`config.mk`:
```
export PLATFORM = ihp-sg13g2
export DESIGN_NAME = rr_route_scheduler
export DESIGN_NICKNAME = d
export VERILOG_FILES = /design/src/rtl/rr_route_scheduler.sv
export SDC_FILE = /design/constraint.sdc
export NUM_CORES = 1
export LEC_CHECK = 0
export BUFFER_PORTS_ARGS = -buffer_cell sg13g2_buf_1
export CORE_MARGIN = 30
export CORE_UTILIZATION = 40
export DETAILED_ROUTE_END_ITERATION = 10
export PLACE_DENSITY = 0.77
export SYNTH_ARGS = -nofsm -noshare
export SYNTH_HDL_FRONTEND = slang
export SYNTH_SLANG_ARGS = --single-unit
```
`constraint.sdc`:
```
create_clock -name clk -period 1.9 [get_ports clk]
set_input_delay 0.38 -clock clk [delete_from_list [all_inputs] [get_ports clk]]
set_output_delay 0.38 -clock clk [all_outputs]
set_load 0.1 [all_outputs]
```
`src/rtl/rr_route_scheduler.sv`:
```
// rr_route_scheduler: round-robin scheduler between four show-ahead input FIFOs
// and four output FIFOs. It grants at most one eligible head per cycle, pops the
// granted input combinationally, and pushes the registered word one cycle later
// to the output FIFO named by word bits [1:0].
// Optional feature macro: ARB_STATS_EN (per-input saturating grant counters).
//
// state  | meaning
// IDLE   | no grant last cycle, nothing in flight
// ACTIVE | a grant was made last cycle; its word is being pushed now
// DRAIN  | grants stopped; the last registered word has been pushed
module rr_route_scheduler #(
    parameter int DATA_WIDTH  = 10,
    parameter int COUNT_WIDTH = 8
) (
    input  logic                     clk,
    input  logic                     reset,
    input  logic                     enable,
    input  logic [3:0]               empty_in,
    input  logic [4*DATA_WIDTH-1:0]  head_data,
    input  logic [3:0]               almost_full,
    output logic [3:0]               pop,
    output logic [1:0]               select,
    output logic [3:0]               push,
    output logic [DATA_WIDTH-1:0]    data_out,
    output logic                     idle,
    input  logic                     stats_clr,
    output logic [4*COUNT_WIDTH-1:0] grant_cnt
);

    typedef enum logic [1:0] {IDLE, ACTIVE, DRAIN} state_t;

    state_t                state, state_next;
    logic [1:0]            rr_ptr;
    logic [3:0]            elig;
    logic                  grant;
    logic [1:0]            gidx;
    logic [1:0]            cand;
    logic [DATA_WIDTH-1:0] gword;

    // An input is eligible when it has a head word and its destination can take it.
    always_comb begin
        elig = '0;
        for (int i = 0; i < 4; i++) begin
            elig[i] = !reset && enable && !empty_in[i]
                      && !almost_full[head_data[i*DATA_WIDTH +: 2]];
        end
    end

    // Search from rr_ptr upward; descending loop lets the nearest candidate win.
    always_comb begin
        grant = 1'b0;
        gidx  = rr_ptr;
        cand  = rr_ptr;
        for (int k = 3; k >= 0; k--) begin
            cand = rr_ptr + 2'(k);
            if (elig[cand]) begin
                grant = 1'b1;
                gidx  = cand;
            end
        end
    end

    // Grant outputs toward the input FIFOs and the selected head word.
    always_comb begin
        gword  = head_data[int'(gidx)*DATA_WIDTH +: DATA_WIDTH];
        pop    = grant ? (4'b0001 << gidx) : 4'b0000;
        select = grant ? gidx : 2'd0;
        idle   = !grant && (push == 4'b0000);
    end

    // Output register stage and round-robin pointer update.
    always_ff @(posedge clk) begin
        if (reset) begin
            push     <= '0;
            data_out <= '0;
            rr_ptr   <= '0;
        end else if (grant) begin
            push     <= 4'b0001 << gword[1:0];
            data_out <= gword;
            rr_ptr   <= gidx + 2'd1;
        end else begin
            push     <= '0;
        end
    end

    // FSM state register.
    always_ff @(posedge clk) begin
        if (reset) state <= IDLE;
        else       state <= state_next;
    end

    // FSM next-state logic.
    always_comb begin
        state_next = state;
        case (state)
            IDLE:    state_next = grant ? ACTIVE : IDLE;
            ACTIVE:  state_next = grant ? ACTIVE : ((push != 4'b0000) ? DRAIN : IDLE);
            DRAIN:   state_next = grant ? ACTIVE : IDLE;
            default: state_next = IDLE;
        endcase
    end

`ifdef ARB_STATS_EN
    logic [COUNT_WIDTH-1:0] cnt [4];

    // Saturating per-input grant counters; clear wins over increment.
    always_ff @(posedge clk) begin
        if (reset || stats_clr) begin
            for (int i = 0; i < 4; i++) cnt[i] <= '0;
        end else if (grant && (cnt[gidx] != {COUNT_WIDTH{1'b1}})) begin
            cnt[gidx] <= cnt[gidx] + COUNT_WIDTH'(1);
        end
    end

    // Pack counters onto the output bus.
    always_comb begin
        grant_cnt = '0;
        for (int i = 0; i < 4; i++) grant_cnt[i*COUNT_WIDTH +: COUNT_WIDTH] = cnt[i];
    end
`else
    logic unused_stats_clr;
    assign unused_stats_clr = stats_clr;
    assign grant_cnt        = '0;
`endif

endmodule
```
==> summary.txt, run 1 <==
Critical path
  – Critical Path Start Type: input port
  – Setup slack, reg-to-reg: 0.35 ns
  – Reg2Reg Depth: 8
  – Critical Path Slowest Stage Cell: mux4_1
  – Setup crit end kind: primary output
  – Critical Path RT: 1.52 ns
  – Worst Path Arrival: 1.62 ns
  – Crit path max fanout: 3
  – Worst Path Buf+Inv: 3
  – Reg-to-reg startpoint: rr_ptr[1]$_SDFFE_PP0P_
  – CP Cell Sequence: buf_16 > mux4_1 > or3_2 > a21o_1 > a221oi_1 > buf_2 > nand2_2 > nor2_2 > and2_2 > buf_16
  – R2R Path End: push[3]$_SDFF_PP0_
  – Most Frequent Cell on Critical Path: buf_16
  – Crit Path Class: input port to primary output
  – Worst path max stage delay: 0.22 ns
  – Critical path's top delay family: simple AND/OR/NAND/NOR gates

STA
  – Final hold violations: 0
  – Minimum clock period: 1.999 ns
  – Max-slew violations: 0
  – Timing-limited maximum frequency: 500.2 MHz
  – Fin crit share: 105.2%
  – RSZ-0062 raised after global routing: yes
  – Clock skew: 0.003905 ns
  – Max-fanout violation count: 0
  – Final worst slack: -0.09919 ns
  – Tightest Pin Transition: 0.4386 ns
  – Final setup vio count: 5
  – Slew headroom: 82.51%

Floorplanning
  – Core ar.: 6287 um2
  – Initial Util: 40.55%
  – TAP cells: 0
  – Total Die Area: 19550 um2
  – FP Rows: 21
  – Die height: 139.8 um
  – Top Ports: 105
  – Die width: 139.8 um

Drt
  – Post-Route WL: 8224 um
  – Drt wl/cell: 27.51 um
  – Final routed DRC violation total: 0
  – Drt first pass iters: 4
  – Initial DRC count: 71
  – Vias/cell: 4.883
  – Post-DRT Antenna Nets: 0
  – Via Count: 1460

Placed design
  – IO buf count: 71
  – Hpwl dp: 7023 um
  – Final RePlAce weighted congestion: 0.5826

Clock network
  – CTS tree: built
  – CTS sink count: 16
  – Worst-path clk slew: 0.04 ns
  – CTS Hold Buffers Added: 0
  – Num CTS Buffers: 5
  – H-tree Lvls: 2
  – Worst-Skew Late Latency: 0.19 ns
  – Clk buf depth: 2
  – Clk root buf: buf_4

Logic synthesis
  – Synth area leaders: dfrbpq_1, mux4_1, buf_1, a221oi_1, mux2_1
  – Mapped cell area: 2549 um2
  – XOR/XNOR Fraction of Synth Area: 0%
  – Complex-gate fraction of the synthesized area: 10.96%
  – Mux contribution to synthesized area: 22.14%
  – Largest family of logic cells by synthesized area: multiplexers
  – #FFs+latches synth: 16
  – Top-count cell post-synth: buf_1
  – Synthesis Warnings: 1
  – Mapped Cells: 168
  – Simple-gate portion of the synthesized area: 18.65%
  – Post-synth top area share: 30.75%
  – Sequential fraction of the synthesis area: 30.75%
  – Synth unique cells: 30
  – Top FF cell, synth: dfrbpq_1
  – Synth cell count leaders: buf_1, dfrbpq_1, inv_1, a221oi_1, mux4_1
  – Avg Cell Area, Syn: 15.17 um2
  – Synth area leader: dfrbpq_1

Power and ir drop
  – Pleak: 175.2 nW
  – Overall power: 1.344 mW
  – Pwr dens: 347.9 nW/um2
  – VDD IR max: 3.550 mV

Layout
  – # fillers: 351
  – # nets final: 353
  – Reg area: 783.8 um2
  – Final core utilization: 61.44%
  – Footprint of the multi-input gates: 1354 um2
  – Ant diodes: 0
  – Area delta synth->final: 51.53%
  – Layout cell share with drive strength beyond 1: 16.05%

GRT
  – Vias in the first global route: 1473
  – Total track usage: 5.448%
  – Initial antenna violation count: 0
  – Total grt overflow: 0
  – First-pass GRT wire length: 11220 um
  – Largest net degree at the start of global routing: 9

Min path
  – WHS Endpoint: data_out[1]$_SDFFE_PP0P_
  – Hold Crit Start: data_out[1]$_SDFFE_PP0P_
  – Worst Hold Class: register to register
  – Hold depth: 2

Run status
  – Status: complete, but fails checks
  – Failing checks: setup timing

Run
  – Number of max-cap violations: 0
report_power, final:
part           switching [mW]  total [mW]  internal, mW
Sequential             0.0142       0.521         0.507
Clock                  0.0793       0.176        0.0963
Combinational           0.433       0.647         0.214
Total                   0.527        1.34         0.817
per-stage QoR:
stage	TNS, ns	worst slack [ns]	cell area [um2]	hold slack (ns)	cells
after floorplan	-1.337	-0.5076	2914	0.3477	214
after global placement	-1.881	-0.1345	3524	0.2842	287
after detailed placement	-2.216	-0.1705	3524	0.2853	287
after CTS	-0.2025	-0.07160	3749	0.2951	298
after global routing	-0.7323	-0.1444	3863	0.3188	299
final	-0.3330	-0.09919	3863	0.2909	299
registers in the layout, indices dropped and copies added (netlist names):
signal / cells
rr_ptr: 2
data_out: 10
push: 4
cell type report:
class	instances	share of cell area [%]
clock buffer	5	1.879
timing repair buffer	122	31.52
sequential	16	20.29
inverter	16	2.255
tie	48	9.018
multi-input combinational	92	35.04
cell families (layout without fill, tap and decap cells):
kind of cell	count (synthesis)	in the layout
flops	16	16
buf+inv	58	143
simple gates	50	50
compound gates	23	23
mux	19	19
other cells	2	48
tightest hold or removal path, cell delays in order, from the launching register on:
cell      delay (ns)
dfrbpq_1        0.18
nand3_1         0.04
o21ai_1         0.04
worst max path at each step:
stage | slack [ns] | from | cells past startpoint | to
floorplan | -0.51 | head_data[30] | 8 | pop[1]
global placement | -0.13 | head_data[10] | 11 | data_out[5]$_SDFFE_PP0P_
detailed placement | -0.17 | head_data[10] | 11 | data_out[5]$_SDFFE_PP0P_
CTS | -0.07 | head_data[10] | 10 | pop[1]
global route | -0.14 | head_data[30] | 10 | pop[1]
finish | -0.1 | head_data[30] | 10 | pop[1]
per-layer routing:
layer / global-route usage, % / vias up / wire (um)
Metal5: 0 / - / 0
Metal2: 15.32 / 625 / 4900
Metal3: 7.405 / 32 / 3182
Metal4: 0 / 0 / 142
Metal1: - / 803 / -
cell usage in the layout (no fill, tap or decap), types with 7 or more instances in the layout:
master / synthesis / final
a221oi_1: 11 / 11
mux4_1: 11 / 11
tielo: 1 / 32
mux2_1: 8 / 8
dfrbpq_1: 16 / 16
tiehi: 1 / 16
buf_1: 37 / 93
buf_2: 1 / 13
buf_4: 3 / 7
buf_8: 1 / 11
inv_1: 16 / 16
nor3_1: 8 / 7
what timing repair did:
item,in CTS,in global routing
endpoints found under the setup margin,7,14
setup buffers,6,2
pin swaps,5,6
gates resized for setup,11,21
Note: power is estimated with default switching activity, not from simulation.
==> run 2: changes to the inputs <==
--- a/config.mk
+++ b/config.mk
@@ -6,10 +6,13 @@
 export NUM_CORES = 1
 export LEC_CHECK = 0
 export BUFFER_PORTS_ARGS = -buffer_cell sg13g2_buf_1
+export CELL_PAD_IN_SITES_DETAIL_PLACEMENT = 0
+export CELL_PAD_IN_SITES_GLOBAL_PLACEMENT = 1
+export CORE_ASPECT_RATIO = 1.75
 export CORE_MARGIN = 30
-export CORE_UTILIZATION = 40
+export CORE_UTILIZATION = 29
 export DETAILED_ROUTE_END_ITERATION = 10
-export PLACE_DENSITY = 0.77
+export PLACE_DENSITY_LB_ADDON = 0.1
 export SYNTH_ARGS = -nofsm -noshare
 export SYNTH_HDL_FRONTEND = slang
 export SYNTH_SLANG_ARGS = --single-unit
==> run 2 against run 1 <==
  * Clock skew increased by 0.0016 ns
  * Highest routed layer unchanged
  * Setup slack got worse by 0.015 ns
  * The run still ends with setup timing unresolved
  * Clock power about the same
  * Largest power group unchanged
  * First-iteration DRC count decreased by 14%
  * Sequential cell count unchanged
  * Die area increased by 23%
==> summary.txt, run 2 (same netlist as run 1, synthesis figures left out) <==
Floorplanning
  – TAP cells: 0
  – Top Ports: 105
  – Total Die Area: 24080 um2
  – FP Rows: 32
  – Initial Util: 29.87%
  – Core ar.: 8535 um2
  – Die height: 184.0 um
  – Die width: 130.9 um

GRT
  – Total grt overflow: 0
  – Vias in the first global route: 1536
  – First-pass GRT wire length: 11640 um
  – Total track usage: 4.628%
  – Largest net degree at the start of global routing: 9
  – Initial antenna violation count: 0

Layout
  – Area delta synth->final: 59.64%
  – Layout cell share with drive strength beyond 1: 16.88%
  – Number of flip-flops in the largest register: 10
  – Reg with most FFs: data_out
  – Commonest non-fill, non-tap cells in the layout: buf_1, tielo, inv_1, dfrbpq_1, tiehi
  – Final core utilization: 47.68%
  – Most common cell after layout, fill and taps aside: buf_1
  – Ant diodes: 0
  – # nets final: 368
  – Top Registers: data_out: 10 flops, push: 4 flops, rr_ptr: 2 flops
  – Cell Count, Final, Fillers Out: 314

STA
  – Fin crit share: 106.0%
  – Final hold violations: 0
  – Timing-limited maximum frequency: 496.5 MHz
  – Max-slew violations: 0
  – Minimum clock period: 2.014 ns
  – Clock skew: 0.005502 ns
  – RSZ-0062 raised after global routing: yes
  – Final setup vio count: 5
  – Slew headroom: 82.08%
  – Max-fanout violation count: 0
  – Tightest Pin Transition: 0.4493 ns
  – Final worst slack: -0.1143 ns

Clock network
  – Num CTS Buffers: 5
  – CTS sink count: 16
  – Worst-Skew Late Latency: 0.18 ns
  – Worst-path clk slew: 0.04 ns
  – H-tree Lvls: 2
  – Clk buf depth: 2
  – CTS tree: built
  – CTS Hold Buffers Added: 0
  – Clk root buf: buf_4

Placed design
  – Final RePlAce weighted congestion: 0.5492
  – IO buf count: 71
  – Hpwl dp: 7414 um
  – DP Cell Count: 291

Drt
  – Drt wl/cell: 26.99 um
  – Post-DRT Antenna Nets: 0
  – Via Count: 1439
  – Post-Route WL: 8475 um
  – Final routed DRC violation total: 0
  – Initial DRC count: 61
  – Drt first pass iters: 4
  – Vias/cell: 4.583

Min path
  – Worst Hold Class: register to register

Critical path
  – Critical Path RT: 1.52 ns
  – Crit Path Class: input port to primary output
  – Worst Path Arrival: 1.63 ns
  – Setup crit end kind: primary output
  – Crit path max fanout: 3
  – Critical Path Start Type: input port

Power and ir drop
  – Overall power: 1.398 mW
  – Pleak: 296.8 nW
  – Pwr dens: 343.4 nW/um2
  – VDD IR max: 3.794 mV

Run
  – Number of max-cap violations: 0

Run status
  – Failing checks: setup timing
  – Status: complete, but fails checks
==> run 2: where the power goes <==
| part | internal, mW | switching [mW] | total, mW |
|---|---|---|---|
| Sequential | 0.507 | 0.0132 | 0.520 |
| Clock | 0.0964 | 0.0805 | 0.177 |
| Combinational | 0.251 | 0.449 | 0.700 |
| Total | 0.854 | 0.543 | 1.40 |
==> run 2: cell type report <==
type	instances	area, um2
Fill cell	557	4465
Multi-Input combinational cell	92	1393
Timing Repair Buffer	137	1384
Sequential cell	16	783.8
Tie cell	48	348.4
Inverter	16	87.09
Clock buffer	5	72.58
==> run 2: worst paths after layout <==
kind,startpoint,to,slack (ns),depth (start not counted)
setup reg to reg,rr_ptr[1]$_SDFFE_PP0P_,data_out[2]$_SDFFE_PP0P_,0.42,10
setup / recovery,head_data[10],pop[1],-0.11,10
hold reg to reg,data_out[1]$_SDFFE_PP0P_,data_out[1]$_SDFFE_PP0P_,0.29,2
hold / removal,data_out[1]$_SDFFE_PP0P_,data_out[1]$_SDFFE_PP0P_,0.29,2
==> run 2: metrics by stage <==
stage               setup TNS, ns  hold WS, ns  area, um2  setup WS (ns)
floorplan                  -1.337       0.3477       2914        -0.5076
global placement           -3.105       0.2764       3567        -0.2147
detailed placement         -2.917       0.2828       3567        -0.2079
CTS                       -0.6218       0.2932       3886        -0.1152
global route              -0.8240       0.3192       4070        -0.1681
finish                    -0.3402       0.2912       4070        -0.1143
==> run 2: what timing repair did <==
item	in CTS	in global routing
pin swaps	10	9
setup buffers	16	10
endpoints found under the setup margin	7	21
gates resized for setup	19	21
==> run 2: critical path, cell delays in order <==
cell and delay, ns:
buf_16 0.05, mux4_1 0.22, or3_1 0.17, buf_2 0.10, buf_2 0.08, a21o_1 0.12, a22oi_1 0.17, buf_1 0.13
and2_2 0.13, buf_16 0.09
==> run 2: routing by layer <==
metal	GRT usage, %	routed length (um)
Metal2	12.72	5049
Metal3	6.565	3370
Metal5	0	0
Metal4	0	55
==> run 3: changes to the inputs <==
--- a/config.mk
+++ b/config.mk
@@ -5,6 +5,7 @@
 export SDC_FILE = /design/constraint.sdc
 export NUM_CORES = 1
 export LEC_CHECK = 0
+export ABC_AREA = 1
 export BUFFER_PORTS_ARGS = -buffer_cell sg13g2_buf_1
 export CELL_PAD_IN_SITES_DETAIL_PLACEMENT = 0
 export CELL_PAD_IN_SITES_GLOBAL_PLACEMENT = 1
==> run 3 against run 2 <==
  * Combinational power grew to 3.6 times the previous value
  * Setup slack worse by 0.030 ns
  * The run still ends with setup timing unresolved
  * Sequential cell count stayed put
  * Critical endpoint unchanged
  * Critical path type unchanged
  * Global-route usage is 0.68 points higher
  * Largest cell class unchanged
  * Sequential share of layout area is 1.3 points lower
  * First-iteration DRC count is 21% higher
  * Critical path depth is 5 higher
==> summary.txt, run 3 <==
Run status
  – Status: complete, but fails checks
  – Failing checks: setup timing

Logic synthesis
  – #FFs+latches synth: 16
  – Synth unique cells: 26
  – Synthesis Warnings: 1
  – Synth cell count leaders: nand2_1, nor2_1, buf_1, nand3_1, inv_1
  – Mapped cell area: 2892 um2
  – Synth area leaders: dfrbpq_1, nand2_1, nand3_1, nor2_1, buf_1
  – Simple-gate portion of the synthesized area: 46.49%
  – Mapped Cells: 271
  – Sequential fraction of the synthesis area: 27.10%
  – XOR/XNOR Fraction of Synth Area: 0.5019%
  – Synth area leader: dfrbpq_1
  – Mux contribution to synthesized area: 0%
  – Post-synth top area share: 27.10%
  – Avg Cell Area, Syn: 10.67 um2
  – Largest family of logic cells by synthesized area: simple AND/OR/NAND/NOR gates
  – Top-count cell post-synth: nand2_1
  – Complex-gate fraction of the synthesized area: 11.54%
  – Top FF cell, synth: dfrbpq_1

Layout
  – Commonest non-fill, non-tap cells in the layout: buf_1, nand2_1, tielo
  – # nets final: 474
  – Number of flip-flops in the largest register: 10
  – Most common cell after layout, fill and taps aside: buf_1
  – # fillers: 678
  – Ant diodes: 0
  – Reg with most FFs: data_out
  – Area delta synth->final: 51.00%
  – Layout cell share with drive strength beyond 1: 19.52%
  – Top Registers: data_out: 10 flops, push: 4 flops, rr_ptr: 2 flops

STA
  – Tightest Pin Transition: 0.4407 ns
  – Fin crit share: 107.6%
  – Final setup vio count: 13
  – RSZ-0062 raised after global routing: yes
  – Timing-limited maximum frequency: 489.2 MHz
  – Max-slew violations: 0
  – Slew headroom: 82.42%
  – Final worst slack: -0.1443 ns
  – Final hold violations: 0
  – Fin Setup TNS: -0.8347 ns
  – Worst hold slack: 0.3308 ns
  – Minimum clock period: 2.044 ns
  – Clock skew: 0.003580 ns
  – Max-fanout violation count: 0

Clock network
  – Clk buf depth: 2
  – CTS tree: built
  – Clk root buf: buf_4
  – CTS sink count: 16
  – Num CTS Buffers: 5
  – Worst-Skew Late Latency: 0.18 ns
  – H-tree Lvls: 2
  – Worst-path clk slew: 0.03 ns

Power and ir drop
  – Sw power: 1.754 mW
  – Overall power: 3.345 mW
  – Pint: 1.590 mW
  – VDD IR max: 5.865 mV
  – Reg power frac: 19.9%
  – Combinational fraction of design power: 75.1%
  – Pwr dens: 766.0 nW/um2
  – Switching Share: 52.45%
  – Clock Power Share: 5.0%
  – Pleak: 336.1 nW

Floorplanning
  – Core ar.: 9624 um2
  – TAP cells: 0
  – Initial Util: 30.05%
  – Die height: 192.1 um
  – Die width: 135.5 um
  – Total Die Area: 26030 um2
  – Top Ports: 105
  – FP Rows: 34

GRT
  – Total track usage: 5.307%
  – First-pass GRT wire length: 14640 um
  – Total grt overflow: 0
  – Largest net degree at the start of global routing: 9
  – Vias in the first global route: 2004
  – Initial antenna violation count: 0

Critical path
  – Setup slack, reg-to-reg: 0.12 ns
  – Critical path's top delay family: simple AND/OR/NAND/NOR gates
  – Most Frequent Cell on Critical Path: nand3_1
  – Worst Path Arrival: 1.66 ns
  – Critical Path Slowest Stage Cell: nand3_1
  – Worst path max stage delay: 0.15 ns
  – Critical Path RT: 1.52 ns
  – Worst Path Buf+Inv: 4
  – Critical Path Start Type: input port
  – Reg2Reg Depth: 18
  – R2R Path End: data_out[9]$_SDFFE_PP0P_
  – Crit Path Class: input port to primary output
  – Setup crit end kind: primary output
  – CP Cell Sequence: buf_16 > inv_4 > nor2_2 > nand2b_1 > a21oi_2 > nand3_1 > nand3_1 > nand2_2 > nand2_2 > nand2_2 > nand3_1 > buf_1 > nand3_1 > nor2_2 > buf_8
  – Crit path max fanout: 4
  – Reg-to-reg startpoint: rr_ptr[0]$_SDFFE_PP0P_

Min path
  – Hold Crit Start: data_out[0]$_SDFFE_PP0P_
  – Worst Hold Class: register to register
  – WHS Endpoint: data_out[0]$_SDFFE_PP0P_
  – Hold depth: 2

Drt
  – Initial DRC count: 74
  – Via Count: 1930
  – Post-DRT Antenna Nets: 0
  – Drt wl/cell: 24.08 um
  – Drt first pass iters: 4
  – Vias/cell: 4.595
  – Final routed DRC violation total: 0
  – Post-Route WL: 10120 um

Placed design
  – Pre-CTS setup slack: -0.2063 ns
  – IO buf count: 71
  – Final RePlAce weighted congestion: 0.5419
  – Hpwl dp: 8956 um

Run
  – Number of max-cap violations: 0
-- run 3: through the flow --
stage / instance area [um2] / cells / utilization, %
after floorplan: 3313 / 317 / -
after global placement: 4017 / 401 / 41.74
after detailed placement: 4017 / 401 / 41.74
after global routing: 4367 / 420 / 45.38
final: 4367 / 420 / 45.38
after CTS: 4233 / 414 / 43.99
-- run 3: logic make-up (layout without fill, tap and decap cells) --
group / Yosys count / count (layout)
simple gates: 161 / 161
buf+inv: 57 / 160
compound gates: 34 / 34
flops: 16 / 16
other cells: 2 / 48
xor+xnor: 1 / 1
-- run 3: how the worst max path moves through the flow --
stage,to,startpoint,cells after the start,slack [ns]
floorplan,idle,head_data[11],9,-0.36
global placement,pop[2],enable,16,-0.18
detailed placement,pop[2],enable,14,-0.21
CTS,select[0],enable,16,-0.12
global route,pop[2],enable,16,-0.25
finish,pop[1],enable,15,-0.14
-- run 3: power by group through the flow --
stage | clock network (mW) | registers [mW] | logic (mW)
after floorplan | 0 | 0.965 | 1.35
after global placement | 0 | 0.672 | 2.32
after global routing | 0.187 | 0.676 | 2.71
after detailed placement | 0 | 0.673 | 2.32
after CTS | 0.174 | 0.669 | 2.41
final | 0.167 | 0.667 | 2.51
-- run 3: worst register-to-register path: cells and delay by family (launching register included) --
kind | cells | stage delay (ns)
simple gates | 13 | 0.91
buf+inv | 5 | 0.52
flops | 1 | 0.22
-- run 3: per-layer routing --
layer,track usage (%),vias up,wire length [um]
Metal1,-,1093,-
Metal2,14.63,812,6128
Metal3,7.373,25,3828
Metal4,0,0,158
Metal5,0,-,0
-- run 3: final cells by class --
type | count | area [um2] | share of cell area (%)
repair buffers | 134 | 1223 | 28.00
flip-flops and latches | 16 | 783.8 | 17.95
inverters | 21 | 134.3 | 3.074
clock buffers | 5 | 72.58 | 1.662
tie cells | 48 | 348.4 | 7.977
multi-input cells | 196 | 1805 | 41.34
-- run 3: repair_timing --
| item | in CTS | in global routing |
|---|---|---|
| hold buffers | 0 | 0 |
| setup endpoints to repair | 8 | 22 |
| pin swaps | 16 | 20 |
| setup buffers | 9 | 6 |
| gates resized for setup | 15 | 12 |
